==> src/rtl/traffic_pkg.sv <==
// traffic_pkg: shared colour codes, phase encoding and BCD helpers for the intersection
package traffic_pkg;
   localparam logic [2:0] GREEN  = 3'b100;
   localparam logic [2:0] YELLOW = 3'b010;
   localparam logic [2:0] RED    = 3'b001;
   typedef enum logic [2:0] {HW_GREEN, HW_YELLOW, RED1, CR_GREEN, CR_YELLOW, RED2} phase_t;
   typedef logic [7:0] bcd_t;
   function automatic bcd_t to_bcd(input int v);
      return bcd_t'(((v / 10) << 4) + (v % 10));
   endfunction
endpackage

==> src/rtl/intersection_scheduler_if.sv <==
// intersection_scheduler_if: sensor inputs and light/display outputs; master is the scheduler side
interface intersection_scheduler_if;
   import traffic_pkg::*;
   logic car;
   logic ped_req;
   logic walk;
   logic [2:0] color_hw;
   logic [2:0] color_cr;
   logic [2:0] phase;
   bcd_t count;
   modport master (input car, ped_req, output color_hw, color_cr, count, phase, walk);
   modport slave (output car, ped_req, input color_hw, color_cr, count, phase, walk);
endinterface

==> src/rtl/bcd_down_counter.sv <==
// bcd_down_counter: 2-digit BCD countdown with load, decrement-enable and hold at 00
module bcd_down_counter
   import traffic_pkg::*;
#(
   parameter bcd_t RST_VAL = 8'h00
) (
   input  logic clk,
   input  logic rst,
   input  logic load,
   input  bcd_t load_val,
   input  logic dec,
   output bcd_t q,
   output logic is_01,
   output logic is_00
);
   assign is_00 = q == 8'h00;
   assign is_01 = q == 8'h01;
   // load wins over decrement; units borrow 0->9 from tens so no A-F code ever appears
   always_ff @(posedge clk or posedge rst)
      if (rst) q <= RST_VAL;
      else if (load) q <= load_val;
      else if (dec && !is_00) q <= (q[3:0] == 4'd0) ? {q[7:4] - 4'd1, 4'd9} : {q[7:4], q[3:0] - 4'd1};
endmodule

==> src/rtl/intersection_scheduler.sv <==
// intersection_scheduler: two-road phase sequencer with 1 s prescaler and BCD countdown; PED_WALK_EN enables pedestrian walk logic
module intersection_scheduler
   import traffic_pkg::*;
#(
   parameter int TICK_DIV   = 1000,
   parameter int T_HW_MIN   = 30,
   parameter int T_CR_GREEN = 30,
   parameter int T_YELLOW   = 5,
   parameter int T_ALLRED   = 2
) (
   input logic clk,
   input logic rst,
   intersection_scheduler_if.master bus
);
   localparam int PW = $clog2(TICK_DIV);
   localparam bcd_t D_HW = to_bcd(T_HW_MIN);
   localparam bcd_t D_CR = to_bcd(T_CR_GREEN);
   localparam bcd_t D_Y  = to_bcd(T_YELLOW);
   localparam bcd_t D_AR = to_bcd(T_ALLRED);
   phase_t state, state_n;
   logic [PW-1:0] presc;
   logic [2:0] hw_c, cr_c;
   logic tick, req, load, dec, is_01, is_00;
   bcd_t load_val, count;
   assign tick = presc == PW'(TICK_DIV - 1);
   assign bus.color_hw = hw_c;
   assign bus.color_cr = cr_c;
   assign bus.count = count;
   assign bus.phase = state;
`ifdef PED_WALK_EN
   logic ped_pend, walk, enter_cr;
   assign req = bus.car | ped_pend;
   assign enter_cr = state_n == CR_GREEN && state != CR_GREEN;
   assign bus.walk = walk;
   // a request on the CR_GREEN entry edge counts as served; walk lives only within CR_GREEN
   always_ff @(posedge clk or posedge rst)
      if (rst) begin
         ped_pend <= 1'b0;
         walk <= 1'b0;
      end else begin
         ped_pend <= enter_cr ? 1'b0 : ped_pend | bus.ped_req;
         walk <= enter_cr ? ped_pend : walk & (state_n == CR_GREEN);
      end
`else
   assign req = bus.car;
   assign bus.walk = 1'b0;
`endif
   // next phase: HW_GREEN leaves on request at the last second or at once when parked at 00
   always_comb begin
      state_n = state;
      dec = 1'b0;
      if (state == HW_GREEN && req && (is_00 || (tick && is_01))) state_n = HW_YELLOW;
      else if (state != HW_GREEN && tick && is_01) state_n = state == RED2 ? HW_GREEN : phase_t'(state + 3'd1);
      else dec = tick;
      load = state_n != state;
      load_val = state_n == HW_GREEN ? D_HW : state_n == CR_GREEN ? D_CR :
                 (state_n == HW_YELLOW || state_n == CR_YELLOW) ? D_Y : D_AR;
   end
   // phase register, prescaler restart on phase entry, and registered colour decode
   always_ff @(posedge clk or posedge rst)
      if (rst) begin
         state <= HW_GREEN;
         presc <= '0;
         hw_c <= GREEN;
         cr_c <= RED;
      end else begin
         state <= state_n;
         presc <= (load || tick) ? '0 : presc + 1'b1;
         hw_c <= state_n == HW_GREEN ? GREEN : state_n == HW_YELLOW ? YELLOW : RED;
         cr_c <= state_n == CR_GREEN ? GREEN : state_n == CR_YELLOW ? YELLOW : RED;
      end
   bcd_down_counter #(.RST_VAL(D_HW)) u_cnt (
      .clk(clk),
      .rst(rst),
      .load(load),
      .load_val(load_val),
      .dec(dec),
      .q(count),
      .is_01(is_01),
      .is_00(is_00)
   );
endmodule

==> src/flat_wrapper.sv <==
// flat-port wrapper written by rule: the top's interface ports become plain ports
module intersection_scheduler_flat import traffic_pkg::*;
#(
   parameter int TICK_DIV   = 1000,
   parameter int T_HW_MIN   = 30,
   parameter int T_CR_GREEN = 30,
   parameter int T_YELLOW   = 5,
   parameter int T_ALLRED   = 2
)
  (clk, rst, bus_car, bus_ped_req, bus_color_hw, bus_color_cr, bus_count, bus_phase, bus_walk);
  intersection_scheduler_if bus_i ();
  input logic clk;
  input logic rst;
  input wire logic [$bits(bus_i.car)-1:0] bus_car;
  input wire logic [$bits(bus_i.ped_req)-1:0] bus_ped_req;
  output wire logic [$bits(bus_i.color_hw)-1:0] bus_color_hw;
  output wire logic [$bits(bus_i.color_cr)-1:0] bus_color_cr;
  output wire logic [$bits(bus_i.count)-1:0] bus_count;
  output wire logic [$bits(bus_i.phase)-1:0] bus_phase;
  output wire logic [$bits(bus_i.walk)-1:0] bus_walk;
  assign bus_i.car = bus_car;
  assign bus_i.ped_req = bus_ped_req;
  assign bus_color_hw = bus_i.color_hw;
  assign bus_color_cr = bus_i.color_cr;
  assign bus_count = bus_i.count;
  assign bus_phase = bus_i.phase;
  assign bus_walk = bus_i.walk;
  intersection_scheduler #(.TICK_DIV(TICK_DIV), .T_HW_MIN(T_HW_MIN), .T_CR_GREEN(T_CR_GREEN), .T_YELLOW(T_YELLOW), .T_ALLRED(T_ALLRED)) u_core (.clk(clk), .rst(rst), .bus(bus_i));
endmodule
==> config.mk <==
export PLATFORM = asap7
export DESIGN_NAME = intersection_scheduler_flat
export DESIGN_NICKNAME = d
export VERILOG_FILES = /design/src/rtl/traffic_pkg.sv /design/src/rtl/intersection_scheduler_if.sv /design/src/rtl/bcd_down_counter.sv /design/src/rtl/intersection_scheduler.sv /design/src/flat_wrapper.sv
export SDC_FILE = /design/constraint.sdc
export NUM_CORES = 1
export LEC_CHECK = 0
export BUFFER_PORTS_ARGS = -buffer_cell BUFx2_ASAP7_75t_R
export CORE_UTILIZATION = 53
export CORNER = WC
export CTS_BUF_LIST = BUFx16f_ASAP7_75t_R
export CTS_CLUSTER_DIAMETER = 8
export CTS_CLUSTER_SIZE = 25
export DETAILED_ROUTE_END_ITERATION = 10
export GPL_TIMING_DRIVEN = 1
export PLACE_DENSITY = 0.78
export REMOVE_ABC_BUFFERS = 1
export SYNTH_ARGS = -nofsm -noshare
export SYNTH_HDL_FRONTEND = slang
export SYNTH_HIERARCHICAL = 1
export SYNTH_MINIMUM_KEEP_SIZE = 0
export SYNTH_SLANG_ARGS = --single-unit
==> constraint.sdc <==
# times in ps, capacitances in fF
create_clock -name clk -period 602 [get_ports clk]
set_input_delay 0 -clock clk [delete_from_list [all_inputs] [get_ports clk]]
set_output_delay 0 -clock clk [all_outputs]
set_load 2 [all_outputs]
==> Yosys cells after proc, flatten, opt, wreduce, memory -nomap -nowiden <==
Cells that the tools add are included.
{ "op_classes": {"add_sub_neg": 4, "n_eq_ne": 7, "mux": 16, "reduce_logical": 18} }
{ "op_table": {"columns": ["cell", "n"], "rows": [
  ["$mux 8", 5],
  ["$mux 3", 6],
  ["$add 10x1->10 const B", 1],
  ["$eq 10x10->1 const B", 1],
  ["$mux 10", 1],
  ["$eq 8x1->1 const B", 1],
  ["$logic_not 8->1", 1],
  ["$sub 4x1->4 const B", 2],
  ["$eq 3x3->1 const B", 2],
  ["$logic_and 1x1->1", 6],
  ["$logic_not 3->1", 2],
  ["$logic_not 4->1", 1],
  ["$mux 2", 2],
  ["$reduce_bool 2->1", 2],
  ["$add 3x1->3 const B", 1],
  ["$eq 3x1->1 const B", 1],
  ["$eq 3x2->1 const B", 1],
  ["$logic_or 1x1->1", 3],
  ["$ne 3x3->1", 1],
  ["$reduce_bool 3->1", 1],
  ["$mux 1", 2],
  ["$reduce_and 2->1", 1],
  ["$logic_not 1->1", 1]
]} }
{ "word_totals": {"ff_bits": 27, "input_bits": 4, "out_inout_bits": 18, "elab_cells": 51} }

==> Depth between registers and ports, before layout <==
Gate-level depths: netlist of run 1.
{ "logic_depth": {"ltp_word": 11, "depth_mapped": 12, "depth_no_buf": 10} }

==> Cells and area by module <==
The synthesis of run 1 kept the hierarchy.
{ "modules_own_cells": {"columns": ["mod", "instances", "cells_per_inst", "area_each_um2", "seq_area_each_um2"], "rows": [
  ["intersection_scheduler", 1, 117, 15.980, 7.203],
  ["bcd_down_counter", 1, 65, 8.835, 3.033]
]} }

==> Worst setup path before layout of run 1 <==
Ideal clock, no wire load.
{ "synth_timing": {"path_kind": "reg-to-reg", "from": "reg u_core.u_cnt.q[6]", "to": "reg u_core.u_cnt.q[4]", "setup_time_ps": 12.6, "t_arrival_ps": 599.2, "required_time_ps": 589.4, "path_slack_ps": -9.8, "stages_incl_launch_ff": 13, "n_path_buf": 2, "period_less_slack_ps": 611.8, "path_cell_list": "DFFASRHQNx1 BUFx2 AND4x1 AND5x1 INVx1 OR2x2 NOR2x2 OAI21x1 OA211x2 BUFx3 AND5x2 OA211x2 OA31x2"} }
{ "synth_between": {"elab_cells_between_ends": 21, "cone_classes": "3 x eq/ne; 7 x mux; 11 x reduce/logical"} }
{ "synth_lines": {"columns": ["item", "line_no", "text"], "rows": [
  ["start, declared", "bcd_down_counter.sv:12", "output bcd_t q,"],
  ["start signal, assigned", "bcd_down_counter.sv:21", "else if (load) q <= load_val;"],
  ["$eq 8x1->1 (*)", "bcd_down_counter.sv:17", "assign is_01 = q == 8'h01;"],
  ["via u_core.is_01", "intersection_scheduler.sv:23", "logic tick, req, load, dec, is_01, is_00;"],
  ["$logic_and 1x1->1", "intersection_scheduler.sv:52", "if (state == HW_GREEN && req && (is_00 || (tick && is_01))) state_n = HW_YELLOW;"],
  ["$logic_or 1x1->1", "intersection_scheduler.sv:52", null],
  ["$logic_and 1x1->1", "intersection_scheduler.sv:52", null],
  ["$mux 1 (*)", "intersection_scheduler.sv:52", null],
  ["via u_core.dec", "intersection_scheduler.sv:23", null],
  ["$logic_and 1x1->1 (*)", "bcd_down_counter.sv:22", "else if (dec && !is_00) q <= (q[3:0] == 4'd0) ? {q[7:4] - 4'd1, 4'd9} : {q[7:4], q[3:0] - 4'd1};"],
  ["$reduce_bool 2->1 (no source line) (*)", null, null],
  ["$reduce_and 2->1 (no source line) (*)", null, null]
]} }
Mark *: on every way through the listed nets, which the timed path passes. The rest lies on a longest branch.
A chain may end at the register's enable or synchronous reset.

==> Final worst setup path of run 1 <==
{ "layout_timing": {"from": "reg u_core.presc[6]", "to": "reg u_core.u_cnt.q[4]"} }
{ "layout_between": {"elab_chain_len": 9, "elab_cells_between_ends": 20, "cone_classes": "3 x eq/ne; 7 x mux; 10 x reduce/logical"} }
{ "layout_lines": {"columns": ["item", "line_no", "text"], "rows": [
  ["start, declared", "intersection_scheduler.sv:21", "logic [PW-1:0] presc;"],
  ["start signal, assigned", "intersection_scheduler.sv:68", "presc <= (load || tick) ? '0 : presc + 1'b1;"],
  ["$eq 10x10->1 (*)", "intersection_scheduler.sv:25", "assign tick = presc == PW'(TICK_DIV - 1);"],
  ["$logic_and 1x1->1 (on tied branches)", "intersection_scheduler.sv:53, intersection_scheduler.sv:52", null],
  ["$logic_and 1x1->1 or $logic_or 1x1->1 (tied branches)", "intersection_scheduler.sv:53, intersection_scheduler.sv:52", null],
  ["$mux 3 or $logic_and 1x1->1 (tied branches)", "intersection_scheduler.sv:53, intersection_scheduler.sv:52", null],
  ["$mux 3", "intersection_scheduler.sv:52", null],
  ["$eq 3x2->1", "intersection_scheduler.sv:56", "load_val = state_n == HW_GREEN ? D_HW : state_n == CR_GREEN ? D_CR :"],
  ["$mux 8 (2 in series)", "intersection_scheduler.sv:56", null],
  ["$mux 8", "bcd_down_counter.sv:21", null]
]} }
Every way passes the cells marked *; elsewhere a longest branch is shown, timed or not.

==> impl_metrics.tcl, run 1 <==
set metrics [dict create \
    drtIter0Drc 43 \
    worst_pin_slew_ps 120 \
    cts-root-buf "BUFx16f" \
    peakVddDrop_uv 1380 \
    dieWidth_um 8.84 \
    synth_warnings 34 \
    cts_tree "built" \
    required_ps 645 \
    io_pins 22 \
    r2r_slack_ps 20 \
    setup_viol 0 \
    cts_hold_buf 1 \
    grt_pass1_wl_um 696 \
    powerDensity_nw_per_um2 2480 \
    intPower_uw 56.4 \
    skew_ps 2.67 \
    slowest_stage "DFFASRHQNx1" \
    ys_seq_elements 27 \
    critPathMaxFanout 7 \
    yosysSeqAreaShare 0.412 \
    ys_types 38 \
    wl_per_cell_um 1.45 \
    async_flop_share 1.00 \
    layout-drive-gt1-share 0.333 \
    seqPwrFrac 0.390 \
    track_usage 0.0687 \
    use_m2 0.148 \
    arrival_ps 625 \
    die_y_um 8.84 \
    relSlewSlack 0.626 \
    vias 1731 \
    use_m3 0.147 \
    antenna_cells 0 \
    path_buf_inv 0 \
    htree_levels 1 \
    cts_setup_buffers 0 \
    path_class "reg -> reg" \
    initial_utilization 0.540 \
    dieArea_um2 78.2 \
    drtAntennaViolNets 0 \
    grt_pass1_vias 1630 \
    syn_inst 182 \
    clock_sinks 27 \
    crit_path_max_incr_delay_ps 103 \
    hold_path_class "in -> async" \
    synthFlopType "DFFASRHQNx1" \
    area_growth_pct 19.9 \
    crit_chain "OR4x1 > OR4x2 > NOR2x2 > OAI21x1 > OA211x2 > AND5x2 > OA211x2 > OA31x2" \
    power_uw 73.7 \
    syn_area_um2 24.8 \
    routed_wl_um 413 \
    ctsResizeCount 0 \
    cts.path.max_buffers 2 \
    cp-end-kind "flip-flop" \
    hold_viol_final 0 \
    coreArea_um2 45.9 \
    drc 0 \
    clkSlewWorstSetupHoldPaths_ps 17 \
    std_cell_rows 25 \
    grt_max_degree 16 \
    clk_latency_ps 52 \
    max_cap_viol_count 0 \
    via_per_inst 6.10 \
    hpwl_um 316 \
    p_switching_uw 16.9 \
    gp_congestion 0.494 \
    layout.nets 239 \
    holdWs_ps 1.66 \
    critPathLaunch "u_core/presc[6]" \
    busiest_layer "M2" \
    io_buffers 19 \
    slew_violations 0 \
    fin_cells 284 \
    worstReg2RegStart "u_core/presc[6]" \
    clkPwrFrac 0.572 \
    overflow 0 \
    fmax_mhz 1720 \
    placed_cells 279 \
    post-route-period-util 0.966 \
    cpMostUsedCell "OA211x2" \
    p_leak_uw 0.361 \
    fillers 281 \
    cts_buffers 3 \
    drt_pre_antenna_iters 4 \
    syn_avg_cell_area_um2 0.136 \
    power_frac_comb 0.038 \
    path_delay_family "simple AND/OR/NAND/NOR gates" \
    switching_share 0.229 \
    rsz0062_at_grt "no" \
    fin_crit_ps 582 \
    use_m4 0.0149 \
    status "finished, final reports clean" \
    startpoint_type "flip-flop" \
]
[through the flow]
step	instance area, um2	utilization	setup WS, ps	TNS, ps
2_1_floorplan	24.9	-	-74.1	-268
3_3_place_gp	28.6	0.624	27.2	0
3_5_place_dp	28.6	0.624	21.2	0
4_1_cts	29.7	0.648	18.5	0
5_1_grt	29.7	0.648	2.45	0
6_report	29.7	0.648	20.3	0
[final cells by class]
class,count,area [um2],share of cell area
clock buffer,3,0.962,0.0324
clock inverter,1,0.0583,0.00196
inverter,27,1.21,0.0407
multi-input combinational,113,12.1,0.408
sequential,27,10.2,0.344
tap,50,1.46,0.0490
tie,31,1.36,0.0456
timing repair buffer,32,2.33,0.0784
[state kept, by name (all words and copies together) (netlist names)]
name / flops
u_core/presc: 10
u_core/u_cnt/q: 8
u_core/bus.color_cr: 3
u_core/bus.color_hw: 3
u_core/bus.phase: 3
[worst register-to-register path, stage delays in order, from the launching register on]
cell and delay, ps:
DFFASRHQNx1 103, OR4x1 80, OR4x2 92, NOR2x2 26, OAI21x1 29, OA211x2 80
AND5x2 66, OA211x2 60, OA31x2 37
[path summary, 6_finish.rpt]
path                                  endpoint  depth (start not counted)
max in group asynchronous      u_core/presc[6]                          4
min reg2reg                    u_core/presc[4]                          2
max reg2reg                  u_core/u_cnt/q[4]                          8
max                          u_core/u_cnt/q[4]                          8
min in group clk               u_core/presc[4]                          4
min                        u_core/bus.phase[1]                          3
[power groups by stage]
stage | Combinational [uW] | Sequential (uW) | Clock (uW)
6_report | 2.79 | 28.7 | 42.1
5_1_grt | 3.03 | 28.7 | 43.4
4_1_cts | 2.75 | 28.7 | 42.2
3_5_place_dp | 2.65 | 29.3 | 0
3_3_place_gp | 2.65 | 29.3 | 0
2_1_floorplan | 2.12 | 29.3 | 0
[cells by family after synthesis]
family	count (synthesis)	share of synthesized area
other	3	0.00529
XOR/XNOR	1	0.00646
flip-flops	27	0.412
AND/OR/NAND/NOR	84	0.340
AO/OA/AOI/OAI	28	0.142
buffers and inverters	39	0.0934
[cells in the mapped netlist, types with 2 or more instances]
cell | number | area [um2]
OR3x1 | 7 | 0.612
OA31x2 | 2 | 0.437
INVx2 | 2 | 0.117
BUFx2 | 6 | 0.437
AND5x1 | 2 | 0.233
OR2x4 | 2 | 0.233
NAND3x1 | 4 | 0.642
INVx1 | 25 | 1.09
AND2x2 | 8 | 0.700
OR4x2 | 2 | 0.233
AND4x1 | 4 | 0.408
AO221x2 | 2 | 0.321
OA21x2 | 4 | 0.408
NOR2x1 | 6 | 0.525
OA211x2 | 4 | 0.467
DFFASRHQNx1 | 27 | 10.2
TIEHIx1 | 2 | 0.0875
OR4x1 | 3 | 0.306
AND3x1 | 15 | 1.31
BUFx6f | 2 | 0.292
AOI21x1 | 4 | 0.467
AND4x2 | 3 | 0.350
BUFx3 | 3 | 0.262
NAND2x1 | 16 | 1.40
AO21x1 | 6 | 0.525
OAI21x1 | 3 | 0.350
OR2x2 | 7 | 0.612
[cell usage in the layout (no fill, tap or decap), types with 2 or more instances in the layout]
cell         count
OR2x4            2
AO21x1           6
AND4x1           4
BUFx2           32
NAND2x1         16
INVx1           25
OAI21x1          3
AO221x2          2
OR4x2            2
OR3x1            7
AND5x1           2
AND4x2           3
NOR2x1           6
TIELOx1          4
OR2x2            7
DFFASRHQNx1     27
OA21x2           4
OR4x1            3
AND2x2           8
BUFx16f          3
INVx2            3
AND3x1          15
OA31x2           2
TIEHIx1         27
NAND3x1          4
OA211x2          4
AOI21x1          4
[metal layers]
| metal | up-vias | routed length (um) |
|---|---|---|
| M7 | - | 0 |
| M6 | 0 | 0 |
| M3 | 101 | 213 |
| M2 | 933 | 152 |
| M4 | 16 | 34 |
| M1 | 681 | - |
| M5 | 0 | 12 |
(Power assumes the default switching activity.)
==> run 2: changes to the inputs <==
- ABC_AREA: not set -> 1
- CORE_UTILIZATION: 53 -> 54
==> run 2 against run 1 <==
- synthesized cell count is 19% higher
- combinational power down 10%
- worst setup slack better by 9.1 ps
- die area is 9.6% higher
- total power is 3.8% lower
- sequential power is 7.3% lower
- clock skew rose by 1.1 ps
- cell count up 15%
- clock power shrank 1%
- fmax grew 1.6%
- global-route usage shrank 0.59 points
- largest cell class unchanged
- largest power group unchanged
==> impl_metrics.tcl, run 2 <==
set metrics [dict create \
    post-route-period-util 0.951 \
    overflow 0 \
    switching_share 0.230 \
    reg_top3 "u_core/presc x10, u_core/u_cnt/q x8" \
    critPathLaunch "u_core/u_cnt/q[5]" \
    drtAntennaViolNets 0 \
    utilization 0.678 \
    worstReg2RegStart "u_core/u_cnt/q[5]" \
    critPathMaxFanout 6 \
    synth_top_area_frac 0.360 \
    io_pins 22 \
    yosysTopAreaCell "DFFASRHQNx1" \
    drc 0 \
    layout-drive-gt1-share 0.293 \
    cts-root-buf "BUFx16f" \
    peakVddDrop_uv 1120 \
    die_y_um 9.26 \
    skew_ps 3.80 \
    wl_per_cell_um 1.23 \
    required_ps 624 \
    area_growth_pct 20.2 \
    path_class "reg -> reg" \
    p_switching_uw 16.3 \
    yosysSeqAreaShare 0.360 \
    rsz0062_at_grt "no" \
    hold_path_class "in -> async" \
    htree_levels 1 \
    status "finished, final reports clean" \
    drt_pre_antenna_iters 2 \
    clock_sinks 27 \
    relSlewSlack 0.201 \
    startpoint_type "flip-flop" \
    fmax_mhz 1750 \
    async_flop_share 1.00 \
    arrival_ps 595 \
    cp-end-kind "flip-flop" \
    clk_latency_ps 53 \
    setup_viol 0 \
    fin_cells 328 \
    gp_congestion 0.518 \
    p_leak_uw 0.419 \
    fillers 281 \
    antenna_cells 0 \
    worst_pin_slew_ps 256 \
    grt_pass1_vias 1653 \
    std_cell_rows 26 \
    syn_area_um2 28.4 \
    drtIter0Drc 28 \
    power_frac_comb 0.035 \
    layout.nets 281 \
    synthFlopType "DFFASRHQNx1" \
    dr_wl_m4_um 25 \
    largest_reg_flops 10 \
    intPower_uw 54.2 \
    synth_commonest_cells "INVx1 (39), DFFASRHQNx1 (27), NAND2x1 (26)" \
    vias 1793 \
    ys_types 26 \
    clkPwrFrac 0.589 \
    cpMostUsedCell "OAI21x1" \
    ys_seq_elements 27 \
    powerDensity_nw_per_um2 2070 \
    track_usage 0.0628 \
    regMostFlops "u_core/presc" \
    layout.cells.most_common "INVx1" \
    grt_pass1_wl_um 710 \
    syn_avg_cell_area_um2 0.131 \
    placed_cells 322 \
    max_cap_viol_count 0 \
    hpwl_um 344 \
    clkSlewWorstSetupHoldPaths_ps 19 \
    seqPwrFrac 0.376 \
    fin_crit_ps 573 \
    layout_common_cells "INVx1 (38), BUFx2 (31), DFFASRHQNx1 (27), TIEHIx1 (27), NAND2x1 (26)" \
    syn_inst 217 \
    dieWidth_um 9.26 \
    synth.area.top_cells "DFFASRHQNx1 (36%), NAND2x1 (8.0%), OAI21x1 (7.8%)" \
    synth_warnings 34 \
    dieArea_um2 85.7 \
    hold_viol_final 0 \
    crit_path_max_incr_delay_ps 90 \
    wl_m2_um 166 \
    yosysMostFrequentCell "INVx1" \
    cts_buffers 3 \
    coreArea_um2 50.4 \
    cts.path.max_buffers 2 \
    io_buffers 19 \
    wl_m3_um 200 \
    slew_violations 0 \
    slowest_stage "DFFASRHQNx1" \
    routed_wl_um 402 \
    grt_max_degree 20 \
    cts_tree "built" \
    initial_utilization 0.564 \
    crit_chain "NAND2x1 > NOR2x1 > AND5x1 > INVx1 > NOR2x1 > INVx1 > NOR2x2 > OAI21x1 > NAND2x2 > NAND3x1 > NAND2x1 > AND2x2 > AO21x1 > OAI21x1 > OAI21x1" \
    via_per_inst 5.47 \
]
-- run 2: logic make-up after synthesis --
family | after synthesis | share of synthesized area
AOI/OAI and AO/OA | 37 | 0.155
xor gates and xnor gates | 12 | 0.0677
buffers and inverters | 50 | 0.0882
DFF | 27 | 0.360
other | 3 | 0.00462
and+or+nand+nor | 88 | 0.325
-- run 2: area by class of cell --
type                    count  area (um2)  share of cell area
flip-flops and latches     27        10.2               0.299
inverters                  45        2.14              0.0627
tie cells                  31        1.36              0.0397
clock inverters             1      0.0583             0.00171
clock buffers               3       0.962              0.0282
repair buffers             32        2.35              0.0687
multi-input cells         137        15.6               0.455
well taps                  52        1.52              0.0444
-- run 2: path summary, 6_finish.rpt --
kind | end | slack, ps | cells after the start
max | u_core/u_cnt/q[0] | 29 | 15
min | u_core/u_cnt/q[3] | 1 | 3
max reg2reg | u_core/u_cnt/q[0] | 29 | 15
min reg2reg | u_core/u_cnt/q[1] | 99 | 1
max in group asynchronous | u_core/bus.color_cr[0] | 451 | 3
min in group clk | u_core/bus.phase[0] | 25 | 5
-- run 2: stage by stage --
stage	instance area (um2)	setup TNS, ps	hold slack (ps)	setup slack (ps)	power, uW
after detailed placement	33.0	0	36.0	23.3	29.6
after CTS	34.1	0	3.74	21.4	71.2
after global placement	33.0	0	35.8	30.7	29.5
after floorplan	29.3	-289	0.0456	-56.1	29.1
final	34.2	0	1.16	29.4	70.9
after global routing	34.2	0	5.69	0.906	72.7
-- run 2: power by group through the flow --
stage	clock network, uW	registers [uW]	logic [uW]
after floorplan	0	27.2	1.98
after global placement	0	27.2	2.38
after detailed placement	0	27.2	2.39
after CTS	42.1	26.7	2.47
after global routing	43.3	26.6	2.75
final	41.7	26.6	2.51
-- run 2: worst max-delay path, delay by kind of cell, from the launching register on --
kind	cells	cell delay [ps]
and+or+nand+nor	9	308
DFF	1	90
buffers and inverters	2	51
AOI/OAI and AO/OA	4	92
-- run 2: metal layers --
| metal | track usage | part of all wire | vias to the layer above |
|---|---|---|---|
| M1 | - | - | 740 |
| M2 | 0.142 | 0.41 | 992 |
| M3 | 0.126 | 0.50 | 51 |
| M4 | 0.0208 | 0.062 | 10 |
| M5 | 0.0178 | 0.022 | 0 |
| M6 | 0 | 0 | 0 |
| M7 | 0 | 0 | - |
-- run 2: what timing repair did --
action                                  CTS  global route
endpoints found under the hold margin     8             0
resized for setup                         0             1
hold buffers                              1             0
endpoints found under the setup margin    0             4
setup buffers                             0             1
==> run 3: changes to the inputs <==
- RECOVER_POWER: not set -> 100
==> run 3 against run 2 <==
- combinational power about the same
- critical path depth unchanged
- utilization down 0.29 points
- highest routed layer unchanged
==> impl_metrics.tcl, run 3 (synthesized netlist as in run 2, its figures left out) <==
set metrics [dict create \
    status "finished, final reports clean" \
    io_buffers 19 \
    fillers 285 \
    layout_common_cells "INVx1 (40), BUFx2 (31), NAND2x1 (27), DFFASRHQNx1 (27), TIEHIx1 (27)" \
    coreArea_um2 50.4 \
    cts-root-buf "BUFx16f" \
    relSlewSlack 0.202 \
    layout-drive-gt1-share 0.279 \
    setup_viol 0 \
    htree_levels 1 \
    post-route-period-util 0.954 \
    path_class "reg -> reg" \
    rsz0062_at_grt "no" \
    worst_slack_ps 27.4 \
    wl_m2_um 166 \
    io_pins 22 \
    preCtsSetupSlack_ps 23.3 \
    clk_latency_ps 53 \
    max_cap_viol_count 0 \
    p_leak_uw 0.415 \
    gp_congestion 0.518 \
    drtIter0Drc 27 \
    wl_m3_um 201 \
    powerDensity_nw_per_um2 2080 \
    drt_pre_antenna_iters 2 \
    layout.cells.most_common "INVx1" \
    clkPwrFrac 0.589 \
    clkSlewWorstSetupHoldPaths_ps 19 \
    drc 0 \
    dieWidth_um 9.26 \
    hold_viol_final 0 \
    startpoint_type "flip-flop" \
    vias 1793 \
    cp-end-kind "flip-flop" \
    clock_sinks 27 \
    overflow 0 \
    reg_top3 "u_core/presc x10, u_core/u_cnt/q x8" \
    grt_max_degree 20 \
    hpwl_um 344 \
    required_ps 621 \
    antenna_cells 0 \
    via_per_inst 5.47 \
    drtAntennaViolNets 0 \
    switching_share 0.230 \
    utilization 0.675 \
    fin_crit_ps 575 \
    wl_per_cell_um 1.23 \
    slew_violations 0 \
    regMostFlops "u_core/presc" \
    initial_utilization 0.564 \
    grt_pass1_vias 1653 \
    routed_wl_um 403 \
    placed_cells 322 \
    critPathMaxFanout 6 \
    cts.path.max_buffers 2 \
    largest_reg_flops 10 \
    p_switching_uw 16.3 \
    fmax_mhz 1740 \
    dr_wl_m4_um 26 \
    cts_buffers 3 \
    dieArea_um2 85.7 \
    peakVddDrop_uv 1120 \
    seqPwrFrac 0.376 \
    holdWs_ps 1.24 \
    worst_pin_slew_ps 255 \
    cts_tree "built" \
    skew_ps 3.77 \
    tns_ps 0 \
    layout.nets 281 \
    intPower_uw 54.2 \
    power_frac_comb 0.035 \
    hold_path_class "in -> async" \
    std_cell_rows 26 \
    track_usage 0.0628 \
    fin_cells 328 \
    grt_pass1_wl_um 710 \
    arrival_ps 594 \
    area_growth_pct 19.7 \
    die_y_um 9.26 \
]
[run 3: critical path, stage by stage, from the launching register on]
cell,delay [ps]
DFFASRHQNx1,94
NAND2x1,35
NOR2x1,26
AND5x1,40
INVx1,26
NOR2x1,24
INVx1,29
NOR2x2,36
BUFx2,40
AOI21x1,25
BUFx2,46
NOR2x1,30
NOR2x1,22
AND2x2,35
AOI21x1,17
OAI21x1,15
[run 3: stage by stage]
step,area (um2),total power (uW)
final,34.0,70.9
after global routing,34.0,72.7
after CTS,34.1,71.2
after detailed placement,33.0,29.6
after global placement,33.0,29.5
after floorplan,29.3,29.1
[run 3: final timing paths]
kind | startpoint | endpoint | slack, ps | cells after the start
hold reg to reg | u_core/u_cnt/q[1] | u_core/u_cnt/q[1] | 99 | 1
setup reg to reg | u_core/u_cnt/q[4] | u_core/u_cnt/q[1] | 27 | 15
max in group asynchronous | rst | u_core/bus.color_cr[0] | 451 | 3
hold / removal | rst | u_core/u_cnt/q[3] | 1 | 3
setup / recovery | u_core/u_cnt/q[4] | u_core/u_cnt/q[1] | 27 | 15
min in group clk | bus_car | u_core/bus.phase[0] | 25 | 5
[run 3: area by class of cell]
type / instances / area (um2) / share of cell area
multi-input combinational: 137 / 15.4 / 0.454
sequential: 27 / 10.2 / 0.301
timing repair buffer: 32 / 2.35 / 0.0690
inverter: 45 / 2.11 / 0.0621
tap: 52 / 1.52 / 0.0446
tie: 31 / 1.36 / 0.0398
clock buffer: 3 / 0.962 / 0.0283
clock inverter: 1 / 0.0583 / 0.00171
[run 3: power by group through the flow]
stage	clock [uW]	combinational (uW)	sequential, uW
5_1_grt	43.3	2.75	26.6
4_1_cts	42.1	2.47	26.7
3_3_place_gp	0	2.38	27.2
6_report	41.7	2.51	26.6
3_5_place_dp	0	2.39	27.2
2_1_floorplan	0	1.98	27.2
[run 3: what timing repair did]
action / CTS / global route
endpoints found under the hold margin: 8 / 0
setup buffers: 0 / 1
hold buffers: 1 / 0
gates resized for setup: 0 / 1
endpoints found under the setup margin: 0 / 4
[run 3: per-layer routing]
layer / share of wire / global-route usage / vias to the layer above
M7: 0 / 0 / -
M6: 0 / 0 / 0
M5: 0.022 / 0.0178 / 0
M4: 0.065 / 0.0208 / 10
M3: 0.50 / 0.126 / 53
M2: 0.41 / 0.142 / 990
M1: - / - / 740
